$ cat config.mk
export PLATFORM = ihp-sg13g2
export DESIGN_NAME = serial_and_collector_flat
export DESIGN_NICKNAME = d
export VERILOG_FILES = /design/src/rtl/serial_and_collector_if.sv /design/src/rtl/serial_and_collector.sv /design/src/flat_wrapper.sv
export SDC_FILE = /design/constraint.sdc
export NUM_CORES = 1
export LEC_CHECK = 0
export BUFFER_PORTS_ARGS = -buffer_cell sg13g2_buf_2
export CAP_MARGIN = 5
export CORE_AREA = 18 18 81 84
export DETAILED_ROUTE_END_ITERATION = 10
export DIE_AREA = 0 0 99 102
export PLACE_DENSITY = 0.5
export SLEW_MARGIN = 20
export SYNTH_ARGS = -nofsm -noshare
export SYNTH_HDL_FRONTEND = slang
export SYNTH_SLANG_ARGS = --single-unit
$ cat constraint.sdc
create_clock -name clk -period 0.9 [get_ports clk]
set_input_delay 0.09 -clock clk [delete_from_list [all_inputs] [get_ports clk]]
set_output_delay 0.09 -clock clk [all_outputs]
set_load 0.03 [all_outputs]
$ cat src/rtl/serial_and_collector_if.sv
// Bundle of the serial operand link and the word-level result port of the
// bit-serial AND collector.
interface serial_and_collector_if #(
  parameter int unsigned WIDTH = 2
) ();
  logic             in_valid;
  logic             in_sof;
  logic             a_bit;
  logic             b_bit;
  logic             in_ready;
  logic             out_valid;
  logic             out_ready;
  logic [WIDTH-1:0] ab_and;
  logic             frame_err;

  modport master (
    output in_valid, in_sof, a_bit, b_bit, out_ready,
    input  in_ready, out_valid, ab_and, frame_err
  );

  modport slave (
    input  in_valid, in_sof, a_bit, b_bit, out_ready,
    output in_ready, out_valid, ab_and, frame_err
  );
endinterface

$ cat src/rtl/serial_and_collector.sv
// Collects LSB-first serial operand bit pairs, ANDs each pair into a WIDTH-bit
// word and holds it on a valid/ready port until the consumer takes it.
module serial_and_collector #(
  parameter int unsigned WIDTH = 2
) (
  input  logic                  clk,
  input  logic                  reset,
  serial_and_collector_if.slave bus
);
  localparam int unsigned CW = $clog2(WIDTH + 1);

  typedef enum logic [1:0] {IDLE, SHIFT, HOLD} state_e;

  state_e           state_q;
  logic [CW-1:0]    cnt_q;
  logic [WIDTH-1:0] ab_and_q;
  logic             in_ready_q;
  logic             out_valid_q;
  logic             frame_err_q;

  logic             accept;
  logic [WIDTH-1:0] and_bit_d;

  assign accept    = bus.in_valid & in_ready_q;
  assign and_bit_d = WIDTH'(bus.a_bit & bus.b_bit);

  always_ff @(posedge clk) begin
    if (reset) begin
      state_q     <= IDLE;
      cnt_q       <= '0;
      ab_and_q    <= '0;
      in_ready_q  <= 1'b1;
      out_valid_q <= 1'b0;
      frame_err_q <= 1'b0;
    end else begin
      frame_err_q <= 1'b0;
      // in_ready_q is low only in HOLD, so an accepted beat implies IDLE or SHIFT.
      if (accept) begin
        if (bus.in_sof) begin
          frame_err_q <= (state_q == SHIFT);
          ab_and_q    <= and_bit_d;
          cnt_q       <= CW'(1);
          if (WIDTH == 1) begin
            state_q     <= HOLD;
            in_ready_q  <= 1'b0;
            out_valid_q <= 1'b1;
          end else begin
            state_q <= SHIFT;
          end
        end else if (state_q == IDLE) begin
          frame_err_q <= 1'b1;
        end else begin
          // Upper bits were cleared by the index-0 beat, so OR-in is a plain write.
          ab_and_q <= ab_and_q | (and_bit_d << cnt_q);
          cnt_q    <= cnt_q + CW'(1);
          if (cnt_q == CW'(WIDTH - 1)) begin
            state_q     <= HOLD;
            in_ready_q  <= 1'b0;
            out_valid_q <= 1'b1;
          end
        end
      end else if (state_q == HOLD && bus.out_ready) begin
        state_q     <= IDLE;
        in_ready_q  <= 1'b1;
        out_valid_q <= 1'b0;
      end
    end
  end

  assign bus.in_ready  = in_ready_q;
  assign bus.out_valid = out_valid_q;
  assign bus.ab_and    = ab_and_q;
  assign bus.frame_err = frame_err_q;
endmodule

$ cat src/flat_wrapper.sv
// flat-port wrapper written by rule: the top's interface ports become plain ports
module serial_and_collector_flat 
#(
  parameter int unsigned WIDTH = 2
)
  (clk, reset, bus_in_valid, bus_in_sof, bus_a_bit, bus_b_bit, bus_out_ready, bus_in_ready, bus_out_valid, bus_ab_and, bus_frame_err);
  serial_and_collector_if #(.WIDTH(WIDTH)) bus_i ();
  input  logic clk;
  input  logic reset;
  input wire logic [$bits(bus_i.in_valid)-1:0] bus_in_valid;
  input wire logic [$bits(bus_i.in_sof)-1:0] bus_in_sof;
  input wire logic [$bits(bus_i.a_bit)-1:0] bus_a_bit;
  input wire logic [$bits(bus_i.b_bit)-1:0] bus_b_bit;
  input wire logic [$bits(bus_i.out_ready)-1:0] bus_out_ready;
  output wire logic [$bits(bus_i.in_ready)-1:0] bus_in_ready;
  output wire logic [$bits(bus_i.out_valid)-1:0] bus_out_valid;
  output wire logic [$bits(bus_i.ab_and)-1:0] bus_ab_and;
  output wire logic [$bits(bus_i.frame_err)-1:0] bus_frame_err;
  assign bus_i.in_valid = bus_in_valid;
  assign bus_i.in_sof = bus_in_sof;
  assign bus_i.a_bit = bus_a_bit;
  assign bus_i.b_bit = bus_b_bit;
  assign bus_i.out_ready = bus_out_ready;
  assign bus_in_ready = bus_i.in_ready;
  assign bus_out_valid = bus_i.out_valid;
  assign bus_ab_and = bus_i.ab_and;
  assign bus_frame_err = bus_i.frame_err;
  serial_and_collector #(.WIDTH(WIDTH)) u_core (.clk(clk), .reset(reset), .bus(bus_i));
endmodule
==> metrics.log, run 1 <==
[metrics] Residual DRC: 0
[metrics] number of sinks driven by the clock tree: 9
[metrics] dominant delay contributor by cell family on the critical path: simple AND/OR/NAND/NOR gates
[metrics] RSZ-0062 raised after global routing: no
[metrics] top cells by area, synth: dfrbpq_1 52%, a21oi_1 6.4%, o21ai_1 6.4%, nand3_1 4.3%, nand2b_1 3.2%
[metrics] max-slew violation count: 0
[metrics] relative contribution of the clock network to total power: 0.200
[metrics] final-stage net count: 86
[metrics] hold path startpoint: reset
[metrics] commonest cells in the synthesized netlist: 9 x dfrbpq_1, 6 x a21oi_1, 6 x o21ai_1
[metrics] cell with the most instances after synthesis: dfrbpq_1
[metrics] final-report setup violation count: 0
[metrics] average routed wire per standard cell: 20.3 um
[metrics] initial drt markers: 36
[metrics] remaining max-slew budget at the tightest pin: 0.929
[metrics] time the worst path needs with I/O delays and setup: 0.807 ns
[metrics] power density relative to cell area: 746 nW/um^2
[metrics] start of the worst register-to-register path: u_core.state_q[1]
[metrics] clock latency at the later pin of the worst-skew pair: 0.16 ns
[metrics] sum of Metal3 wire segment lengths after detailed routing: 820 um
[metrics] max-fanout violation count: 0
[metrics] standby leakage power: 186 nW
[metrics] routed vias: 437
[metrics] floorplan die width: 99 um
[metrics] internal power component: around 0.00065 W
[metrics] Well Taps: 0
[metrics] vias per cell: 5.60
[metrics] crit path DAT: 0.86 ns
[metrics] initial antenna violation count: 0
[metrics] IR drop worst, VDD: ~4200 uV
[metrics] synthesized flop and latch total: 9
[metrics] layout-stage area growth over the synthesis result: 23.8%
[metrics] number of nets with antenna violations after routing: 0
[metrics] core footprint: around 4000 sq um
[metrics] Critical Path Source Type: flop
[metrics] maxcap violations: 0
[metrics] classification of the worst-slack hold path: in2reg
[metrics] routed wire length: 1580 um
[metrics] run status: finished clean
[metrics] Worst path max stage delay: 0.24 ns
[metrics] vias in the first global route: 409
[metrics] sum of negative setup slack: 0 ns
[metrics] leading area contributor after synthesis: dfrbpq_1
[metrics] CTS tree: done
[metrics] CP required: 0.95 ns
[metrics] global-route usage over all layers: 0.0234
[metrics] detailed-routed wire length on Metal4: 19 um
[metrics] crit path capture type: flop
[metrics] # placed instances: 71
[metrics] final worst-path cycle share: 0.896
[metrics] clock transition time at the flip-flop clock pins of the worst setup and hold paths: 0.06 ns
[metrics] sum of net half-perimeters after detailed placement: 1220 um
[metrics] Tightest Pin Transition: 0.178 ns
[metrics] count of instances resized after the clock tree is built: 0
[metrics] number of search-and-repair iterations in the first detailed-routing pass: 3
[metrics] portion of the post-synthesis area used by sequential elements: 0.517
[metrics] fraction of layout instances using a drive strength above 1: 0.205
[metrics] row count: 17
[metrics] number of top-level pins: 12
[metrics] CTS H-tree lvls: 1
[metrics] routability-driven placement congestion ratio: ~0.5
[metrics] top cell type's share of synthesized area: 0.517
[metrics] clock buffer count from CTS: 3
[metrics] share of total power in combinational logic: 0.098
[metrics] diode count: 0
[metrics] sw frac: 0.175
[metrics] Max Freq: between 1000 and 1500 MHz
[metrics] sequence of cells on the critical path: or2_1 -> nand4_1 -> a21o_1
[metrics] Layout Cells excl Fill: 78
[metrics] Primary FF master, synth: dfrbpq_1
[metrics] cell at the slowest stage of the critical path: dfrbpq_1
[metrics] final global-route overflow total: 0
[metrics] Final Hold Fails: 0
[metrics] P_sw: approximately 0.00014 W
[metrics] maximum fanout count along the critical path: 6
[metrics] largest net degree at the start of global routing: 9
[metrics] CP Launch Point: u_core.state_q[1]
[metrics] Initial Util: 0.213
[metrics] Clock Skews: 0.00157 ns
[metrics] total buffers and inverters traversed by the critical path: 0
[metrics] Longest Clk Path Bufs: 2
[metrics] Metal2 Routed Length: between 700 and 800 um
[metrics] Port Buffer Count: 11
[metrics] synthesized area divided by synthesized cell count: 16.7 sq um
[metrics] power share of the sequential group: 0.703
[metrics] path type of the worst setup path: reg2reg
[metrics] synthesized cell area: 853 sq um
[metrics] area of the die: 10100 sq um
[metrics] Distinct cells, synth: 24
[metrics] Die Height: 102 um
[metrics] CTS Root Buffer Type: buf_2
[metrics] Mapped Cells: 51
[metrics] number of warning messages in the yosys log: 1
[metrics] global-route wire length before repair: roughly 2400 um
## worst register-to-register path, stage by stage, from the launching register on
cell and delay (ns):
dfrbpq_1 0.24, or2_1 0.12, nand4_1 0.19, a21o_1 0.15
## cell type report
| class | instances | area [sq um] |
|---|---|---|
| repair buffers | 16 | 136 |
| clock inverters | 1 | 5.44 |
| clock buffers | 3 | 27.2 |
| multi-input cells | 37 | 365 |
| tie cells | 9 | 65.3 |
| inverters | 3 | 16.3 |
| flip-flops and latches | 9 | 441 |
| fillers | 289 | 2950 |
## layer usage
layer   up-vias  part of all wire  global-route usage
Metal4        0             0.012                   0
Metal1      233                 -                   -
Metal3        8              0.52              0.0446
Metal2      196              0.47              0.0489
Metal5        -                 0                   0
## power groups by stage
stage	registers [W]	clock network [W]	logic [W]
after detailed placement	0.000562	0	0.0000721
after global routing	0.000552	0.000191	0.0000856
after floorplan	0.000568	0	0.0000418
after CTS	0.000552	0.000170	0.0000723
final	0.000553	0.000157	0.0000770
after global placement	0.000562	0	0.0000725
## layout by cell type (no fill, tap or decap)
cell type	synthesis	layout
buf_2	0	14
and2_2	1	1
nand3_1	4	4
tiehi	1	9
nand2_1	2	2
nor4_1	1	1
nor2_1	1	1
xor2_1	1	1
a21o_1	1	1
nor3_1	1	1
or3_1	1	1
o21ai_1	6	6
a21oi_1	6	6
and2_1	1	1
nor2b_2	1	1
and4_1	1	1
a22oi_1	1	1
nand2b_1	3	3
or2_1	1	1
nand3b_1	1	1
nand4_1	2	2
dfrbpq_1	9	9
inv_1	3	4
nor2b_1	1	1
buf_1	0	5
## final timing paths
check	cells past startpoint	endpoint	slack, ns
min	2	u_core.bus.out_valid	0.1
max	3	u_core.bus.in_ready	0.09
min reg2reg	2	u_core.bus.ab_and[1]	0.29
max reg2reg	3	u_core.bus.in_ready	0.09
## state kept, by name, summed over array words and instances, names as in the netlist
signal and count:
u_core.state_q 2, u_core.cnt_q 2, u_core.bus.ab_and 2, u_core.bus.frame_err 1, u_core.bus.in_ready 1, u_core.bus.out_valid 1
## cell families (layout without fill, tap and decap cells)
kind of cell	count (synthesis)	in the layout	share of synthesized area
flip-flops	9	9	0.517
buffers and inverters	4	23	0.0468
AND/OR/NAND/NOR	22	22	0.255
other	1	9	0.00851
XOR/XNOR	1	1	0.0170
AO/OA/AOI/OAI	14	14	0.155
## per-stage QoR
step | area [sq um] | util | hold WS [ns] | power [W] | setup WS, ns
after floorplan | 911 | - | 0.143 | 0.000610 | 0.0173
after global placement | 1000 | 0.250 | 0.262 | 0.000634 | 0.113
after detailed placement | 1000 | 0.250 | 0.267 | 0.000634 | 0.0754
after CTS | 1030 | 0.258 | 0.0883 | 0.000794 | 0.0594
after global routing | 1060 | 0.263 | 0.0893 | 0.000828 | 0.0255
final | 1060 | 0.263 | 0.0959 | 0.000788 | 0.0932
## timing repair
action,CTS,global route
hold buffers,0,0
setup buffers,0,3
setup endpoints to repair,0,3
(Power assumes the default switching activity.)
==> run 2, diff against run 1 <==
RECOVER_POWER = 100   (was default)
==> run 2 against run 1 <==
Effect of this change: sequential share of layout area up 0.36 points; setup slack worse by 0.00082 ns; core utilization down 0.23 points; first-iteration DRC count up 2.8%; largest power group unchanged; final cell count unchanged; count of clock-buffer cells in the layout unchanged; combinational power down 2%; highest routed layer unchanged; routed wire length down 0.88%; hold slack about the same; flip-flop and latch count unchanged; critical path depth unchanged; clock power about the same.
==> metrics.log, run 2 (same netlist as run 1, synthesis figures left out) <==
[metrics] routability-driven placement congestion ratio: 0.495 (unchanged)
[metrics] final global-route overflow total: 0 (unchanged)
[metrics] remaining max-slew budget at the tightest pin: 0.929 (about the same)
[metrics] number of search-and-repair iterations in the first detailed-routing pass: 3 (unchanged)
[metrics] # placed instances: 71 (unchanged)
[metrics] number of nets with antenna violations after routing: 0 (unchanged)
[metrics] Clock Skews: 0.00147 ns (-0.0000953 ns)
[metrics] core footprint: 4010 sq um (unchanged)
[metrics] row count: 17 (unchanged)
[metrics] maxcap violations: 0 (unchanged)
[metrics] Metal2 Routed Length: 743 um (-0.13%)
[metrics] clock buffer count from CTS: 3 (unchanged)
[metrics] sum of negative setup slack: 0 ns (unchanged)
[metrics] classification of the worst-slack hold path: in2reg
[metrics] Longest Clk Path Bufs: 2 (unchanged)
[metrics] number of sinks driven by the clock tree: 9 (unchanged)
[metrics] CTS H-tree lvls: 1 (unchanged)
[metrics] power density relative to cell area: 751 nW/um^2 (+0.68%)
[metrics] average routed wire per standard cell: 20.1 um (-0.88%)
[metrics] crit path capture type: flop
[metrics] run status: finished clean
[metrics] Tightest Pin Transition: 0.179 ns (+0.000693 ns)
[metrics] final worst-path cycle share: 0.897 (+0.000914)
[metrics] Residual DRC: 0 (unchanged)
[metrics] number of top-level pins: 12 (unchanged)
[metrics] Max Freq: 1240 MHz (-0.10%)
[metrics] final hold slack: 0.0962 ns (+0.000285 ns)
[metrics] sum of Metal3 wire segment lengths after detailed routing: 814 um (-0.73%)
[metrics] largest net degree at the start of global routing: 9 (unchanged)
[metrics] Port Buffer Count: 11 (unchanged)
[metrics] crit path DAT: 0.86 ns (about the same)
[metrics] max-slew violation count: 0 (unchanged)
[metrics] Die Height: 102 um (unchanged)
[metrics] vias per cell: 5.42 (-3.2%)
[metrics] max-fanout violation count: 0 (unchanged)
[metrics] layout-stage area growth over the synthesis result: 22.8%
[metrics] count of instances resized after the clock tree is built: 0 (unchanged)
[metrics] most frequent standard cell in the layout excluding fill and tap cells: buf_1
[metrics] maximum fanout count along the critical path: 6 (unchanged)
[metrics] Well Taps: 0 (unchanged)
[metrics] final-report setup violation count: 0 (unchanged)
[metrics] path type of the worst setup path: reg2reg
[metrics] CP required: 0.95 ns (about the same)
[metrics] Final Hold Fails: 0 (unchanged)
[metrics] cts-stage hold buffer count: 0 (unchanged)
[metrics] fraction of layout instances using a drive strength above 1: 0.141 (-0.0641)
[metrics] Initial Util: 0.213 (unchanged)
[metrics] vias in the first global route: 409 (unchanged)
[metrics] Critical Path Source Type: flop
[metrics] initial drt markers: 37 (+2.8%)
[metrics] depth of the most critical reg-to-reg path: 3 (unchanged)
[metrics] IR drop worst, VDD: 4190 uV (-0.11%)
[metrics] global-route usage over all layers: 0.0234 (unchanged)
[metrics] time the worst path needs with I/O delays and setup: 0.808 ns (+0.000823 ns)
[metrics] routed wire length: 1570 um (-0.88%)
[metrics] sum of net half-perimeters after detailed placement: 1220 um (unchanged)
[metrics] final-stage net count: 86 (unchanged)
[metrics] hold-critical path depth: 2 (unchanged)
[metrics] routed vias: 423 (-3.2%)
[metrics] detailed-routed wire length on Metal4: 13 um (-32%)
[metrics] global-route wire length before repair: 2440 um (unchanged)
[metrics] clock transition time at the flip-flop clock pins of the worst setup and hold paths: 0.06 ns (about the same)
[metrics] diode count: 0 (unchanged)
[metrics] top library cells by usage in the layout, fill and taps aside: 10 x buf_1, 9 x buf_2, 9 x dfrbpq_1, 9 x tiehi
[metrics] CTS tree: done
[metrics] pre-CTS WS: 0.0754 ns (unchanged)
[metrics] area of the die: 10100 sq um (unchanged)
[metrics] power consumption: 0.000786 W (-0.18%)
[metrics] standby leakage power: 187 nW (+0.21%)
[metrics] Worst Setup Slack, final: 0.0924 ns (-0.000823 ns)
[metrics] CTS Root Buffer Type: buf_2
[metrics] clock latency at the later pin of the worst-skew pair: 0.16 ns (about the same)
[metrics] floorplan die width: 99 um (unchanged)
[metrics] initial antenna violation count: 0 (unchanged)
[metrics] RSZ-0062 raised after global routing: no
[metrics] Layout Cells excl Fill: 78 (unchanged)
-- run 2: cell types whose count changed in the layout (fill, tap and decap cells not counted) --
cell   before  now
buf_2      14    9
buf_1       5   10
-- run 2: area by class of cell --
class / count / area (sq um)
clock buffer: 3 / 27.2
clock inverter: 1 / 5.44
fill: 290 / 2960
multi-input combinational: 37 / 365
tie: 9 / 65.3
sequential: 9 / 441
inverter: 3 / 16.3
timing repair buffer: 16 / 127
-- run 2: worst max-delay path, stage by stage, from the launching register on --
cell      delay (ns)
dfrbpq_1        0.24
or2_1           0.12
nand4_1         0.19
a21o_1          0.15
-- run 2: path summary, 6_finish.rpt --
kind                              from                    to  slack (ns)
hold reg to reg   u_core.bus.ab_and[1]  u_core.bus.ab_and[1]        0.29
setup / recovery     u_core.state_q[1]   u_core.bus.in_ready        0.09
hold / removal                   reset  u_core.bus.out_valid         0.1
setup reg to reg     u_core.state_q[1]   u_core.bus.in_ready        0.09
-- run 2: routing by layer --
layer	global-route usage	part of all wire	vias to the layer above
Metal2	0.0489	0.47	186
Metal5	0	0	-
Metal4	0	0.0083	0
Metal1	-	-	233
Metal3	0.0446	0.52	4
-- run 2: timing repair --
action                                 CTS  global route
endpoints found under the hold margin    0             0
setup endpoints to repair                0             3
setup buffers                            0             3
-- run 2: where the power goes --
part           switching [W]  internal [W]
combinational      0.0000447     0.0000308
clock              0.0000877     0.0000696
sequential        0.00000545      0.000548
total               0.000138      0.000648
-- run 2: stage by stage --
stage | area [sq um] | utilization
floorplan | 911 | -
global placement | 1000 | 0.250
detailed placement | 1000 | 0.250
CTS | 1030 | 0.258
global route | 1050 | 0.261
finish | 1050 | 0.261
==> run 3, diff against run 2 <==
CORE_AREA = 20 20 83 86   (was 18 18 81 84)
DIE_AREA = 0 0 103 106   (was 0 0 99 102)
clock period = 0.8 ns   (was 0.9 ns; I/O delays follow)
==> run 3 against run 2 <==
Effect of this change: sequential power rose by 12%; combinational power increased by 22%; first-iteration DRC count is 51% higher; via count up 2.1%; flip-flop and latch count stayed put; fmax increased by 6.6%; hold slack improved by 0.0032 ns; critical endpoint unchanged.
==> metrics.log, run 3 (same netlist as run 1, synthesis figures left out) <==
[metrics] power share of the sequential group: 0.692 (-0.012)
[metrics] floorplan die width: 103 um (+4.0%)
[metrics] crit path DAT: 0.81 ns (-0.05 ns)
[metrics] fill cell count: 272 (-6.2%)
[metrics] routed wire length: 1670 um (+6.2%)
[metrics] remaining max-slew budget at the tightest pin: 0.944 (+0.0156)
[metrics] core footprint: 3770 sq um (-5.9%)
[metrics] vias in the first global route: 447 (+9.3%)
[metrics] run status: finished clean
[metrics] standby leakage power: 169 nW (-9.7%)
[metrics] reg-to-reg slack, setup: 0.04 ns (-0.05 ns)
[metrics] Port Buffer Count: 11 (unchanged)
[metrics] fraction of layout instances using a drive strength above 1: 0.171 (+0.0297)
[metrics] final hold slack: 0.0993 ns (+0.00317 ns)
[metrics] sw frac: 0.181 (+0.00539)
[metrics] IR drop worst, VDD: 3470 uV (-17%)
[metrics] buffers inserted during post-CTS setup optimization: 0 (unchanged)
[metrics] vias per cell: 5.27 (-2.9%)
[metrics] P_sw: 0.000162 W (+17%)
[metrics] internal power component: 0.000732 W (+13%)
[metrics] sequence of cells on the critical path: nor2b_1 -> nand4_1 -> buf_1 -> a21o_1
[metrics] diode count: 0 (unchanged)
[metrics] number of top-level pins: 12 (unchanged)
[metrics] count of instances resized after the clock tree is built: 0 (unchanged)
[metrics] sum of negative setup slack: 0 ns (unchanged)
[metrics] depth of the most critical reg-to-reg path: 4 (+1)
[metrics] number of sinks driven by the clock tree: 9 (unchanged)
[metrics] top library cells by usage in the layout, fill and taps aside: 11 x buf_2, 11 x buf_1, 9 x tiehi, 8 x dfrbpq_1
[metrics] power density relative to cell area: 820 nW/um^2 (+9.2%)
[metrics] start of the worst register-to-register path: u_core.cnt_q[0]
[metrics] sum of net half-perimeters after detailed placement: 1340 um (+9.8%)
[metrics] routed vias: 432 (+2.1%)
[metrics] Longest Clk Path Bufs: 2 (unchanged)
[metrics] Tightest Pin Transition: 0.139 ns (-0.0391 ns)
[metrics] final-report setup violation count: 0 (unchanged)
[metrics] Layout Cells excl Fill: 82 (+5.1%)
[metrics] Well Taps: 0 (unchanged)
[metrics] initial antenna violation count: 0 (unchanged)
[metrics] Initial Util: 0.226 (+0.0133)
[metrics] initial drt markers: 56 (+51%)
[metrics] CTS H-tree lvls: 1 (unchanged)
[metrics] Worst path max stage delay: 0.19 ns (-0.05 ns)
[metrics] Max Freq: 1320 MHz (+6.6%)
[metrics] Critical Path Source Type: flop
[metrics] routability-driven placement congestion ratio: 0.458 (-7.6%)
[metrics] layout-stage area growth over the synthesis result: 27.9%
[metrics] maximum fanout count along the critical path: 3 (-3)
[metrics] maxcap violations: 0 (unchanged)
[metrics] classification of the worst-slack hold path: in2reg
[metrics] cell at the slowest stage of the critical path: dfrbpq_1
[metrics] max-slew violation count: 0 (unchanged)
[metrics] CTS tree: done
[metrics] hold path startpoint: reset
[metrics] global-route usage over all layers: 0.0219 (-0.00150)
[metrics] power consumption: 0.000894 W (+14%)
[metrics] row count: 16 (-1)
[metrics] relative contribution of the clock network to total power: 0.205 (+0.005)
[metrics] Final Hold Fails: 0 (unchanged)
[metrics] cts-stage hold buffer count: 0 (unchanged)
[metrics] # placed instances: 78 (+9.9%)
[metrics] hold-critical path depth: 2 (unchanged)
[metrics] number of search-and-repair iterations in the first detailed-routing pass: 4 (+1)
[metrics] final-stage net count: 90 (+4.7%)
[metrics] Die Height: 106 um (+3.9%)
[metrics] dominant delay contributor by cell family on the critical path: simple AND/OR/NAND/NOR gates
[metrics] share of total power in combinational logic: 0.103 (+0.007)
[metrics] number of nets with antenna violations after routing: 0 (unchanged)
[metrics] clock buffer count from CTS: 3 (unchanged)
[metrics] total buffers and inverters traversed by the critical path: 1 (+1)
[metrics] time the worst path needs with I/O delays and setup: 0.758 ns (-0.0498 ns)
[metrics] final global-route overflow total: 0 (unchanged)
[metrics] path type of the worst setup path: reg2reg
[metrics] crit path capture type: flop
[metrics] Residual DRC: 0 (unchanged)
[metrics] average routed wire per standard cell: 20.3 um (+1.0%)
[metrics] global-route wire length before repair: 2590 um (+6.2%)
[metrics] area of the die: 10900 sq um (+8.1%)
[metrics] worst flop-to-flop path endpoint: u_core.bus.in_ready
[metrics] clock latency at the later pin of the worst-skew pair: 0.16 ns (about the same)
[metrics] max-fanout violation count: 0 (unchanged)
[metrics] Clock Skews: 0.000824 ns (-0.000648 ns)
[metrics] terminating pin of the worst hold path: u_core.bus.out_valid
[metrics] CP required: 0.85 ns (-0.10 ns)
[metrics] final worst-path cycle share: 0.947 (+0.0499)
[metrics] clock transition time at the flip-flop clock pins of the worst setup and hold paths: 0.06 ns (about the same)
[metrics] CTS Root Buffer Type: buf_2
[metrics] largest net degree at the start of global routing: 8 (-1)
run 3: cell count changes in the layout (fill, tap and decap cells not counted), sizes merged:
cell / before / now
buf: 19 / 23
run 3: power by group through the flow:
stage          sequential [W]  combinational (W)  clock, W
2_1_floorplan        0.000640          0.0000470         0
3_3_place_gp         0.000629          0.0000922         0
3_5_place_dp         0.000630          0.0000916         0
4_1_cts              0.000618          0.0000923  0.000195
5_1_grt              0.000618           0.000102  0.000209
6_report             0.000619          0.0000920  0.000183
run 3: final cells by class:
cell class | instances | area (sq um) | area share
tie cells | 9 | 65.3 | 0.0599
clock inverters | 1 | 5.44 | 0.00499
repair buffers | 20 | 167 | 0.153
flip-flops and latches | 9 | 443 | 0.406
multi-input cells | 37 | 367 | 0.336
clock buffers | 3 | 27.2 | 0.0250
inverters | 3 | 16.3 | 0.0150
run 3: worst max path at each step:
stage,start,slack [ns],cells past startpoint,end
5_1_grt,u_core.bus.in_ready,-0.01,4,u_core.state_q[1]
6_report,u_core.cnt_q[0],0.04,4,u_core.bus.in_ready
4_1_cts,u_core.state_q[0],0.03,4,u_core.bus.ab_and[1]
3_3_place_gp,u_core.bus.in_ready,0.07,4,u_core.cnt_q[0]
3_5_place_dp,u_core.state_q[0],0.06,4,u_core.bus.ab_and[1]
2_1_floorplan,u_core.bus.in_ready,0.000002,4,u_core.bus.in_ready
run 3: metal layers:
metal / share of wire / global-route usage / vias up / wire length [um]
Metal3: 0.37 / 0.0280 / 4 / 610
Metal1: - / - / 239 / -
Metal5: 0 / 0 / - / 0
Metal4: 0.019 / 0 / 0 / 31
Metal2: 0.61 / 0.0653 / 189 / 1020
run 3: stage by stage:
stage               utilization  area [sq um]  setup slack (ns)
detailed placement        0.281          1060            0.0553
global route              0.289          1090           -0.0136
floorplan                     -           913        0.00000228
CTS                       0.290          1090            0.0303
finish                    0.289          1090            0.0422
global placement          0.281          1060            0.0665
